### src/rtl/demux2_pkg.sv
// Shared encodings for the two-way byte-stream demultiplexer.
package demux2_pkg;

    // One bit is enough: either between packets or inside one.
    typedef enum logic {
        STATE_IDLE = 1'b0,
        STATE_PKT  = 1'b1
    } state_e;

    localparam logic LANE0 = 1'b0;
    localparam logic LANE1 = 1'b1;

endpackage

### src/rtl/demux2_fifo.sv
// Small synchronous FIFO used as the per-lane buffer of demux2_stream.
module demux2_fifo #(
    parameter int WIDTH = 9,
    parameter int DEPTH = 4
) (
    input  logic                     clk_i,
    input  logic                     rst_ni,
    input  logic                     push_i,
    input  logic [WIDTH-1:0]         wdata_i,
    input  logic                     pop_i,
    output logic [WIDTH-1:0]         rdata_o,
    output logic                     full_o,
    output logic                     empty_o,
    output logic [$clog2(DEPTH):0]   count_o
);
    localparam int AW = $clog2(DEPTH);
    localparam int CW = AW + 1;
    localparam logic [CW-1:0] FULL_CNT = CW'(DEPTH);

    logic [WIDTH-1:0] mem_q [DEPTH];
    logic [AW-1:0]    wr_ptr_q, wr_ptr_d;
    logic [AW-1:0]    rd_ptr_q, rd_ptr_d;
    logic [CW-1:0]    count_q, count_d;
    logic             push_ok;
    logic             pop_ok;

    assign full_o  = (count_q == FULL_CNT);
    assign empty_o = (count_q == '0);
    assign count_o = count_q;
    assign rdata_o = mem_q[rd_ptr_q];

    // A full FIFO refuses the push even when a pop happens the same cycle.
    assign push_ok = push_i && !full_o;
    assign pop_ok  = pop_i && !empty_o;

    // Pointer and occupancy next-state.
    always_comb begin
        wr_ptr_d = wr_ptr_q;
        rd_ptr_d = rd_ptr_q;
        count_d  = count_q;
        if (push_ok) wr_ptr_d = wr_ptr_q + 1'b1;
        if (pop_ok)  rd_ptr_d = rd_ptr_q + 1'b1;
        case ({push_ok, pop_ok})
            2'b10:   count_d = count_q + 1'b1;
            2'b01:   count_d = count_q - 1'b1;
            default: count_d = count_q;
        endcase
    end

    // Pointer/count registers.
    always_ff @(posedge clk_i or negedge rst_ni) begin
        if (!rst_ni) begin
            wr_ptr_q <= '0;
            rd_ptr_q <= '0;
            count_q  <= '0;
        end else begin
            wr_ptr_q <= wr_ptr_d;
            rd_ptr_q <= rd_ptr_d;
            count_q  <= count_d;
        end
    end

    // Storage; cleared on reset so the lane head reads zero afterwards.
    always_ff @(posedge clk_i or negedge rst_ni) begin
        if (!rst_ni) begin
            for (int i = 0; i < DEPTH; i++) mem_q[i] <= '0;
        end else if (push_ok) begin
            mem_q[wr_ptr_q] <= wdata_i;
        end
    end
endmodule

### src/rtl/demux2_stream.sv
// Two-way packet demultiplexer: whole packets are steered to lane 0 or lane 1
// by the select bit on their first beat, each lane buffered by its own FIFO.
module demux2_stream
    import demux2_pkg::*;
#(
    parameter int DATA_WIDTH = 8,
    parameter int DEPTH      = 4
) (
    input  logic                  iCLOCK,
    input  logic                  inRESET,
    input  logic [DATA_WIDTH-1:0] iDATA,
    input  logic                  iLAST,
    input  logic                  iSELECT,
    input  logic                  iVALID,
    output logic                  oREADY,
    output logic [DATA_WIDTH-1:0] oDATA0,
    output logic                  oLAST0,
    output logic                  oVALID0,
    input  logic                  iREADY0,
    output logic [DATA_WIDTH-1:0] oDATA1,
    output logic                  oLAST1,
    output logic                  oVALID1,
    input  logic                  iREADY1,
    output logic                  oBUSY
);
    localparam int W  = DATA_WIDTH + 1;
    localparam int CW = $clog2(DEPTH) + 1;

    state_e        state_q, state_d;
    logic          sel_q, sel_d;
    logic          target;
    logic          accept;
    logic          push0, push1;
    logic          pop0, pop1;
    logic          full0, full1;
    logic          empty0, empty1;
    logic [CW-1:0] count0, count1;
    logic [W-1:0]  head0, head1;

    // Lane choice and readiness: only FIFO occupancy gates oREADY, never iREADYx.
    always_comb begin
        target = (state_q == STATE_PKT) ? sel_q : iSELECT;
        oREADY = inRESET && !((target == LANE1) ? full1 : full0);
        accept = iVALID && oREADY;
        push0  = accept && (target == LANE0);
        push1  = accept && (target == LANE1);
        pop0   = iREADY0 && !empty0;
        pop1   = iREADY1 && !empty1;
    end

    // Packet FSM next-state: the lane is latched on a non-final first beat.
    always_comb begin
        state_d = state_q;
        sel_d   = sel_q;
        case (state_q)
            STATE_IDLE: begin
                if (accept && !iLAST) begin
                    state_d = STATE_PKT;
                    sel_d   = iSELECT;
                end
            end
            STATE_PKT: begin
                if (accept && iLAST) state_d = STATE_IDLE;
            end
            default: state_d = STATE_IDLE;
        endcase
    end

    // FSM and lane-select registers; reset discards any partial packet.
    always_ff @(posedge iCLOCK or negedge inRESET) begin
        if (!inRESET) begin
            state_q <= STATE_IDLE;
            sel_q   <= LANE0;
        end else begin
            state_q <= state_d;
            sel_q   <= sel_d;
        end
    end

    demux2_fifo #(.WIDTH(W), .DEPTH(DEPTH)) u_fifo0 (
        .clk_i   (iCLOCK),
        .rst_ni  (inRESET),
        .push_i  (push0),
        .wdata_i ({iDATA, iLAST}),
        .pop_i   (pop0),
        .rdata_o (head0),
        .full_o  (full0),
        .empty_o (empty0),
        .count_o (count0)
    );

    demux2_fifo #(.WIDTH(W), .DEPTH(DEPTH)) u_fifo1 (
        .clk_i   (iCLOCK),
        .rst_ni  (inRESET),
        .push_i  (push1),
        .wdata_i ({iDATA, iLAST}),
        .pop_i   (pop1),
        .rdata_o (head1),
        .full_o  (full1),
        .empty_o (empty1),
        .count_o (count1)
    );

    assign oDATA0  = head0[W-1:1];
    assign oLAST0  = head0[0];
    assign oVALID0 = (count0 != '0);
    assign oDATA1  = head1[W-1:1];
    assign oLAST1  = head1[0];
    assign oVALID1 = (count1 != '0);
    assign oBUSY   = (state_q == STATE_PKT);
endmodule

### config.mk
export PLATFORM = asap7
export DESIGN_NAME = demux2_stream
export DESIGN_NICKNAME = d
export VERILOG_FILES = /design/src/rtl/demux2_pkg.sv /design/src/rtl/demux2_fifo.sv /design/src/rtl/demux2_stream.sv
export SDC_FILE = /design/constraint.sdc
export NUM_CORES = 1
export LEC_CHECK = 0
export BUFFER_PORTS_ARGS = -buffer_cell BUFx3_ASAP7_75t_R
export CAP_MARGIN = 20
export CORE_UTILIZATION = 30
export CORNER = TC
export DETAILED_ROUTE_END_ITERATION = 8
export GPL_ROUTABILITY_DRIVEN = 0
export GPL_TIMING_DRIVEN = 0
export PLACE_DENSITY = 0.6
export SLEW_MARGIN = 20
export SYNTH_ARGS = -nofsm -noshare
export SYNTH_HDL_FRONTEND = slang
export SYNTH_SLANG_ARGS = --single-unit
### constraint.sdc
# times in ps, capacitances in fF
create_clock -name iCLOCK -period 250 [get_ports iCLOCK]
set_clock_uncertainty 15 [all_clocks]
set_input_delay 25 -clock iCLOCK [delete_from_list [all_inputs] [get_ports iCLOCK]]
set_output_delay 25 -clock iCLOCK [all_outputs]
set_load 1 [all_outputs]
==> results of run 1 <==
-- placed cells by master (no fill, tap or decap), types with 2 or more instances in the layout --
| cell type | count |
|---|---|
| BUFx4 | 9 |
| AO21x1 | 88 |
| AO21x2 | 6 |
| BUFx3 | 54 |
| NOR2x2 | 50 |
| NAND2x2 | 4 |
| TIEHIx1 | 88 |
| NAND2x1 | 33 |
| INVx4 | 2 |
| OR3x1 | 4 |
| XNOR2x2 | 13 |
| BUFx16f | 2 |
| BUFx12f | 17 |
| AND4x1 | 4 |
| AND2x2 | 5 |
| OA21x2 | 12 |
| AND2x4 | 3 |
| BUFx6f | 39 |
| OA211x2 | 19 |
| BUFx4f | 4 |
| INVx1 | 39 |
| DFFASRHQNx1 | 88 |
| BUFx2 | 36 |
| OR2x2 | 12 |
| OAI21x1 | 10 |
| NOR2x1 | 22 |
| AND3x1 | 11 |
-- cell usage after synthesis --
cell type,count
AND2x4,1
NAND2x1,37
AND4x1,4
TIEHIx1,1
OR2x2,12
BUFx12f,3
NAND3x1,2
BUFx6f,15
OR3x1,4
AND2x2,7
INVx1,40
XNOR2x2,13
AO221x1,1
AOI221x1,1
OR5x1,1
AO21x1,88
AOI22x1,1
BUFx2,10
AND3x1,11
OAI21x1,10
DFFASRHQNx1,88
AO21x2,6
NOR2x2,2
AND5x1,1
AOI21x1,1
OA211x2,19
NOR2x1,70
OA21x2,12
-- worst min-delay path, cell delays in order --
cell and delay (ps):
BUFx2 15, BUFx3 16, BUFx2 24, AO21x1 23
-- flip-flops by register name, summed over array words and instances, names as in the netlist --
register	count
u_fifo1.rd_ptr_q	2
u_fifo0.wr_ptr_q	2
oBUSY	1
u_fifo0.count_o	3
u_fifo1.mem_q	36
u_fifo0.rd_ptr_q	2
u_fifo1.wr_ptr_q	2
u_fifo0.mem_q	36
u_fifo1.count_o	3
sel_q	1
-- worst max path at each step --
stage | cells after the start | endpoint | slack [ps] | start
2_1_floorplan | 7 | u_fifo1.mem_q[9] | -24 | u_fifo1.count_o[2]
3_3_place_gp | 8 | u_fifo1.mem_q[9] | -145 | inRESET
3_5_place_dp | 9 | u_fifo1.mem_q[9] | -82 | inRESET
4_1_cts | 6 | oDATA0[2] | -54 | u_fifo0.rd_ptr_q[0]
5_1_grt | 6 | oDATA0[0] | -63 | u_fifo0.rd_ptr_q[0]
6_report | 6 | oDATA0[4] | -54 | u_fifo0.rd_ptr_q[0]
-- timing repair --
item,CTS,global route
hold buffers,30,2
setup buffers,41,5
gates cloned,8,0
pin swaps,16,14
hold endpoints to repair,125,2
endpoints found under the setup margin,101,105
gates resized for setup,68,38
-- metal layers --
metal / track usage, % / vias up / routed length [um]
M4: 2.05 / 31 / 113
M1: - / 1863 / -
M3: 14.3 / 206 / 822
M7: 0 / - / 0
M5: 1.05 / 0 / 20
M6: 0 / 0 / 0
M2: 14.5 / 2802 / 550
-- final cells by class --
class / instances / area share (%)
Clock inverter: 4 / 0.383
Timing Repair Buffer: 124 / 14.5
Sequential cell: 88 / 35.1
Buffer: 27 / 4.95
Tie cell: 88 / 4.05
Multi-Input combinational cell: 304 / 34.5
Clock buffer: 11 / 1.23
Tap cell: 110 / 3.37
Inverter: 40 / 1.86
-- report_power, final --
part | switching (uW) | leakage (uW) | internal [uW]
logic | 548 | 0.0617 | 845
clock network | 146 | 0.00182 | 90.6
registers | 215 | 0.0157 | 727
-- cells by family after synthesis --
family	count (synthesis)	synth area share, %
flip-flops	88	48.9
other	1	0.0641
AND/OR/NAND/NOR	152	20.1
buffers and inverters	68	7.99
XOR/XNOR	13	3.06
AO/OA/AOI/OAI	139	19.8
-- stage by stage --
step                TNS, ps  hold WS (ps)  std cells
floorplan             -1289         -11.2        548
CTS                   -3897          1.58        789
finish                -3899          4.54        796
global placement      -9686          41.4        694
detailed placement    -5314          24.9        696
global route          -4700          1.02        796
==> run_results.csv, run 1 <==
group,metric,value,unit
critical_path,crit_chain,"BUFx6f, BUFx6f, NAND2x1, OA211x2, AO21x1, BUFx3",
clock_network,clkLatencyLatePin,67,ps
layout,nets,697,
critical_path,worst_path_dominant_cell_family,"flip-flops",
run_status,outcome,"finished, violations left",
routing,firstDrtPassIters,3,
synthesis,syn-mean-instance-area,0.148,um2
job,maxCapViolCount,0,
timing,fmax,3290,MHz
critical_path,rrSetupSlack,-50,ps
layout,final_area,95.0,um2
power_and_ir_drop,powerDensity,27100,mW/mm2
layout,multi_input_area,32.8,um2
timing,max_slew_margin,58.2,%
grt,grt_pass1_vias,4714,
floorplanning,start_util,30.6,%
critical_path,path_buf_inv,3,
timing,period_needed,304,ps
power_and_ir_drop,ir_drop,0.00602,V
placed_design,dpl_worst_slack,-82.1,ps
synthesis,ys_top_cells_by_area,"DFFASRHQNx1, AO21x1, NOR2x1",
clock_network,cts_num_sinks,88,
layout,drive_gt1_share,42.7,%
clock_network,cts.path.max_buffers,2,
critical_path,critPathMaxStageDelay,66,ps
synthesis,yosys_warnings,1,
synthesis,ys_seq_area_share,48.9,%
floorplanning,rows,55,
routing,drc,0,
power_and_ir_drop,leakage,0.0793,uW
floorplanning,die-area,292,um2
synthesis,synth_seq_cells,88,
worst_hold_path,min_path_cells,4,
critical_path,r2r_cells,8,
timing,slew_viol_final,0,
placed_design,dpl_cell_area,80.0,um2
critical_path,worst_setup_path_start_kind,"register",
grt,grt.total_usage,6.57,%
routing,drt-total-wl,1.51,mm
clock_network,root_buffer,"BUFx4",
placed_design,io_buffers,36,
timing,setup_viol,101,
worst_hold_path,hold_end,"u_fifo1.mem_q[10]",
power_and_ir_drop,power.total,2570,uW
clock_network,clkTransAtPathRegs,28,ps
clock_network,cts_htree_levels,3,
worst_hold_path,holdCritStartpoint,"iDATA[0]",
critical_path,r2r-end,"u_fifo1.mem_q[29]",
synthesis,yosysTopAreaCell,"DFFASRHQNx1",
clock_network,cts_tree,"built",
routing,via_count,4902,
critical_path,slowest_stage,"DFFASRHQNx1",
layout,fillCellCount,1106,
timing,finalWorstSetupSlack,-53.7,ps
layout,num_antenna_cells,0,
synthesis,synth_top_area_share,48.9,%
critical_path,critPathMaxFanout,6,
timing,hold_violations,0,
timing,rsz0062_at_grt,"yes",
floorplanning,core_area,223,um2
layout,fin_util,42.6,%
grt,grt_pass1_wl,2.41,mm
timing,layout_worst_path_cycle_share,121,%
routing,avgRoutedWirePerCell,1.89,um
critical_path,cp.arrival,264,ps
layout,regArea,33.4,um2
floorplanning,fp.dieH,17.1,um
routing,drt_first_iter_violations,107,
routing,final_antenna_net_count,0,
layout,area_growth,39.4,%
floorplanning,die_width,17.1,um
synthesis,syn_inst,461,
placed_design,place_hpwl,979,um
critical_path,worstSetupPathType,"register to output pin",
routing,via_per_inst,6.16,
run_status,violations,"setup timing",
worst_hold_path,hold_path.class,"input pin to register",
critical_path,cp.required,210,ps
critical_path,cp-end-kind,"output pin",
grt,grt_max_degree,35,
synthesis,synth_area,68.2,um2
critical_path,r2r_start,"oBUSY",
timing,worst_slew_pin_slew,134,ps
synthesis,ys_types,28,
critical_path,cpMostUsedCell,"BUFx6f",
grt,grt-ovfl-total,0,
clock_network,cts_made_buffers,9,
floorplanning,ioPinCount,37,
(Power assumes the default switching activity.)
==> run 2, diff against run 1 <==
--- a/config.mk
+++ b/config.mk
@@ -12,6 +12,7 @@
 export DETAILED_ROUTE_END_ITERATION = 8
 export GPL_ROUTABILITY_DRIVEN = 0
 export GPL_TIMING_DRIVEN = 0
+export HOLD_SLACK_MARGIN = 6.0
 export PLACE_DENSITY = 0.6
 export SLEW_MARGIN = 20
 export SYNTH_ARGS = -nofsm -noshare
==> constraint.sdc (replaced) <==
# times in ps, capacitances in fF
create_clock -name iCLOCK -period 303 [get_ports iCLOCK]
set_clock_uncertainty 15 [all_clocks]
set_input_delay 30.3 -clock iCLOCK [delete_from_list [all_inputs] [get_ports iCLOCK]]
set_output_delay 30.3 -clock iCLOCK [all_outputs]
set_load 1 [all_outputs]
==> run 2 against run 1 <==
Compared with the run above: the run still ends with setup timing unresolved; sequential cell count stayed put; combinational power is 22% lower; power shrank 21%; largest cell class unchanged; largest power group unchanged.
==> run_results.csv, run 2 (same netlist as run 1, synthesis figures left out) <==
group,metric,value,unit
routing,via_count,4973,
floorplanning,die_width,17.1,um
power_and_ir_drop,powerDensity,23100,mW/mm2
grt,grt_pass1_wl,2.32,mm
clock_network,cts_num_sinks,88,
layout,num_antenna_cells,0,
power_and_ir_drop,p_clk_share,10.3,%
grt,grt.total_usage,6.38,%
critical_path,rrSetupSlack,3,ps
routing,via_per_inst,6.40,
critical_path,worstSetupPathType,"register to output pin",
timing,slew_viol_final,0,
worst_hold_path,hold_path.class,"input pin to asynchronous set/reset pin",
clock_network,cts_htree_levels,3,
clock_network,cts_tree,"built",
critical_path,r2r_cells,8,
routing,drt_first_iter_violations,53,
grt,grt_max_degree,38,
routing,drc,0,
timing,layout_worst_path_cycle_share,104,%
floorplanning,start_util,30.6,%
run_status,outcome,"finished, violations left",
critical_path,cp-end-kind,"output pin",
routing,routed-wl-m4,105,um
routing,firstDrtPassIters,4,
critical_path,cp.required,258,ps
routing,m2_length,553,um
power_and_ir_drop,leakage,0.0662,uW
floorplanning,die-area,292,um2
grt,use_m3,13.8,%
routing,wl_m3,802,um
placed_design,place_hpwl,1.02,mm
power_and_ir_drop,switching_share,34.8,%
timing,fmax,3180,MHz
power_and_ir_drop,p_sw,711,uW
clock_network,clkLatencyLatePin,66,ps
critical_path,r2r-end,"u_fifo1.mem_q[35]",
timing,finalWorstSetupSlack,-11.7,ps
timing,setup_viol,19,
clock_network,clkTransAtPathRegs,28,ps
clock_network,cts_made_buffers,9,
layout,regArea,33.4,um2
critical_path,cp.arrival,269,ps
floorplanning,rows,55,
layout,area_growth,29.7,%
critical_path,worst_setup_path_start_kind,"register",
layout,mostFrequentLayoutCells,"AO21x1, DFFASRHQNx1, TIEHIx1, NOR2x1, BUFx3",
timing,setup_tns,-110,ps
grt,m2_usage,14.2,%
layout,drive_gt1_share,34.8,%
layout,nets,677,
layout,fillCellCount,1087,
timing,period_needed,315,ps
layout,largest_registers,"u_fifo0.mem_q (36), u_fifo1.mem_q (36)",
routing,final_antenna_net_count,0,
grt,grt_pass1_vias,4631,
layout,fin_util,39.7,%
routing,drt-total-wl,1.50,mm
floorplanning,fp.dieH,17.1,um
routing,avgRoutedWirePerCell,1.92,um
power_and_ir_drop,ir_drop,0.00457,V
timing,rsz0062_at_grt,"yes",
job,maxCapViolCount,0,
layout,multi_input_area,30.0,um2
power_and_ir_drop,power_frac_comb,52.8,%
clock_network,cts.path.max_buffers,2,
power_and_ir_drop,power_frac_seq,37.0,%
timing,max_slew_margin,70.7,%
power_and_ir_drop,p_int,1330,uW
timing,hold_violations,0,
placed_design,io_buffers,36,
timing,worst_slew_pin_slew,93.8,ps
clock_network,root_buffer,"BUFx4",
grt,grt-ovfl-total,0,
floorplanning,core_area,223,um2
critical_path,critPathMaxFanout,5,
critical_path,r2r_start,"oBUSY",
run_status,violations,"setup timing",
grt,use_m4,1.32,%
grt,busiest_layer,"M2",
floorplanning,ioPinCount,37,
[run 2: repair_timing]
action,4_1_cts,5_1_grt
pin swaps,5,6
resized for setup,24,23
setup buffers,11,19
gates cloned,1,2
hold endpoints to repair,132,1
setup endpoints to repair,20,56
hold buffers,31,1
[run 2: layout make-up]
cell class                 count  area share [%]
sequential                    88            37.7
multi-input combinational    304            33.9
timing repair buffer         103            11.4
buffer                        28            5.08
tie                           88            4.35
tap                          110            3.63
inverter                      40            2.01
clock buffer                  12            1.55
clock inverter                 4           0.363
[run 2: metal layers]
layer	up-vias	part of all wire [%]
M7	-	0
M6	0	0
M5	0	2.2
M4	37	7.0
M3	243	54
M2	2868	37
M1	1825	-
[run 2: through the flow]
step | setup WS [ps] | cells | hold slack (ps) | instance area [um2] | power, uW
floorplan | 23.8 | 548 | -5.86 | 72.0 | 1490
global placement | -95.3 | 694 | 47.2 | 78.4 | 1700
detailed placement | 3.07 | 696 | 23.9 | 79.0 | 1720
CTS | -9.91 | 755 | 6.26 | 85.0 | 1990
global route | -21.0 | 777 | 6.18 | 88.5 | 2110
finish | -11.7 | 777 | 6.81 | 88.5 | 2040
[run 2: critical path: stages (launching register included)]
cell         delay [ps]
DFFASRHQNx1          68
BUFx6f               27
BUFx6f               19
NAND2x1               7
OA211x2              35
AO21x1               26
BUFx3                20
[run 2: how the worst max path moves through the flow]
stage / from / endpoint / slack [ps] / cells past startpoint
final: u_fifo0.rd_ptr_q[0] / oDATA0[4] / -12 / 6
after CTS: oBUSY / oREADY / -10 / 5
after global placement: inRESET / u_fifo1.mem_q[9] / -95 / 8
after global routing: oBUSY / oREADY / -21 / 5
after detailed placement: u_fifo1.count_o[2] / u_fifo1.mem_q[9] / 3 / 7
after floorplan: u_fifo1.count_o[2] / u_fifo1.mem_q[9] / 24 / 7
[run 2: power groups by stage]
| stage | Clock, uW | Sequential [uW] | Combinational (uW) |
|---|---|---|---|
| detailed placement | 0 | 757 | 960 |
| floorplan | 0 | 738 | 750 |
| CTS | 211 | 747 | 1040 |
| finish | 209 | 755 | 1080 |
| global route | 221 | 765 | 1120 |
| global placement | 0 | 752 | 947 |
==> run 3, diff against run 2 <==
--- a/constraint.sdc
+++ b/constraint.sdc
@@ -3,4 +3,4 @@
 set_clock_uncertainty 15 [all_clocks]
 set_input_delay 30.3 -clock iCLOCK [delete_from_list [all_inputs] [get_ports iCLOCK]]
 set_output_delay 30.3 -clock iCLOCK [all_outputs]
-set_load 1 [all_outputs]
+set_load 2 [all_outputs]
==> run 3 against run 2 <==
Compared with the run above: the flow still finishes with violations (setup timing); sequential share of layout area down 0.79 points; sequential cell count unchanged; critical endpoint is now u_fifo1.mem_q[12]; die area unchanged.
==> run_results.csv, run 3 (same netlist as run 1, synthesis figures left out) <==
group,metric,value,unit
layout,mostFrequentLayoutCells,"AO21x1, DFFASRHQNx1, TIEHIx1, BUFx3, NOR2x1",
power_and_ir_drop,switching_share,36.0,%
clock_network,root_buffer,"BUFx4",
power_and_ir_drop,ir_drop,0.00471,V
power_and_ir_drop,leakage,0.0703,uW
timing,slew_viol_final,0,
clock_network,cts_made_buffers,9,
placed_design,dpl_cell_area,79.0,um2
routing,firstDrtPassIters,4,
layout,largest_registers,"u_fifo0.mem_q (36), u_fifo1.mem_q (36)",
power_and_ir_drop,power_frac_comb,53.5,%
grt,grt_pass1_vias,4628,
timing,period_needed,315,ps
timing,hold_violations,0,
power_and_ir_drop,p_sw,750,uW
grt,grt.total_usage,6.39,%
critical_path,worstSetupPathType,"register to register",
timing,fmax,3180,MHz
clock_network,cts.path.max_buffers,2,
critical_path,cp-end-kind,"register",
floorplanning,ioPinCount,37,
job,maxCapViolCount,0,
critical_path,critPathMaxFanout,8,
layout,num_antenna_cells,0,
timing,max_slew_margin,71.0,%
layout,area_growth,32.5,%
grt,grt_max_degree,38,
floorplanning,fp.dieH,17.1,um
floorplanning,core_area,223,um2
power_and_ir_drop,p_int,1340,uW
routing,via_count,4995,
power_and_ir_drop,p_clk_share,10.1,%
power_and_ir_drop,power_frac_seq,36.4,%
run_status,outcome,"finished, violations left",
routing,via_per_inst,6.35,
routing,final_antenna_net_count,0,
timing,setup_viol,42,
placed_design,place_hpwl,1.02,mm
layout,fillCellCount,1069,
clock_network,clkLatencyLatePin,67,ps
clock_network,cts_num_sinks,88,
timing,finalWorstSetupSlack,-11.5,ps
routing,drc,0,
timing,rsz0062_at_grt,"yes",
grt,grt_pass1_wl,2.33,mm
routing,avgRoutedWirePerCell,1.95,um
power_and_ir_drop,power.total,2090,uW
run_status,violations,"setup timing",
floorplanning,die_width,17.1,um
worst_hold_path,hold_path.class,"input pin to asynchronous set/reset pin",
clock_network,cts_htree_levels,3,
timing,worst_slew_pin_slew,92.9,ps
floorplanning,start_util,30.6,%
timing,setup_tns,-327,ps
placed_design,io_buffers,36,
layout,final_area,90.3,um2
clock_network,cts_tree,"built",
critical_path,cp.required,337,ps
critical_path,worst_setup_path_start_kind,"register",
critical_path,cp.arrival,348,ps
floorplanning,rows,55,
routing,drt-total-wl,1.54,mm
routing,drt_first_iter_violations,67,
timing,layout_worst_path_cycle_share,104,%
layout,drive_gt1_share,36.9,%
layout,nets,687,
grt,grt-ovfl-total,0,
clock_network,clkTransAtPathRegs,28,ps
power_and_ir_drop,powerDensity,23100,mW/mm2
floorplanning,die-area,292,um2
[run 3: path summary, 6_finish.rpt]
kind / from / end / slack, ps / depth (start not counted)
worst min-delay path: inRESET / u_fifo1.count_o[1] / 6 / 4
worst max-delay path: oBUSY / u_fifo1.mem_q[12] / -12 / 9
min in group iCLOCK: iSELECT / sel_q / 15 / 6
worst min register to register: u_fifo1.mem_q[6] / u_fifo1.mem_q[6] / 54 / 2
max in group asynchronous: inRESET / u_fifo0.mem_q[34] / 151 / 6
worst max register to register: oBUSY / u_fifo1.mem_q[12] / -12 / 9
[run 3: power by group through the flow]
stage,clock network (uW),registers [uW],logic [uW]
CTS,211,747,1070
detailed placement,0,757,990
global placement,0,752,978
global route,221,770,1160
finish,210,759,1120
floorplan,0,738,780
[run 3: per-stage QoR]
step	utilization, %	hold slack, ps	worst slack (ps)	cells
4_1_cts	38.2	6.26	-11.4	756
6_report	40.5	5.88	-11.5	787
3_5_place_dp	35.4	23.9	3.07	696
3_3_place_gp	35.2	47.2	-95.3	694
2_1_floorplan	-	-5.86	23.8	548
5_1_grt	40.5	6.23	-22.0	787
[run 3: per-layer routing]
layer  wire (um)  global-route usage (%)  vias up
M1             -                       -     1845
M2           567                    14.3     2839
M3           830                    13.8      270
M4           103                    1.32       41
M5            36                    1.63        0
M6             0                       0        0
M7             0                       0        -
[run 3: final cells by class]
class	count	area, um2	share of cell area, %
clock inverter	4	0.321	0.355
buffer	28	4.48	4.95
inverter	40	1.78	1.97
clock buffer	12	1.37	1.52
tap	110	3.21	3.55
multi-input combinational	304	30.5	33.8
tie	88	3.85	4.26
timing repair buffer	113	11.4	12.7
sequential	88	33.4	36.9
[run 3: what timing repair did]
action / 4_1_cts / 5_1_grt
pin swaps: 10 / 13
endpoints found under the hold margin: 132 / 1
resized for setup: 26 / 40
setup buffers: 12 / 25
cloned: 1 / 5
hold buffers: 31 / 1
endpoints found under the setup margin: 20 / 60
[run 3: worst max-delay path, cell delays in order (launching register included)]
cell and delay (ps):
DFFASRHQNx1 72, NAND2x1 29, BUFx3 26, BUFx6f 16, AOI221x1 29, AND3x1 34
BUFx6f 22, BUFx12f 22, NOR2x2 10, AO21x1 17
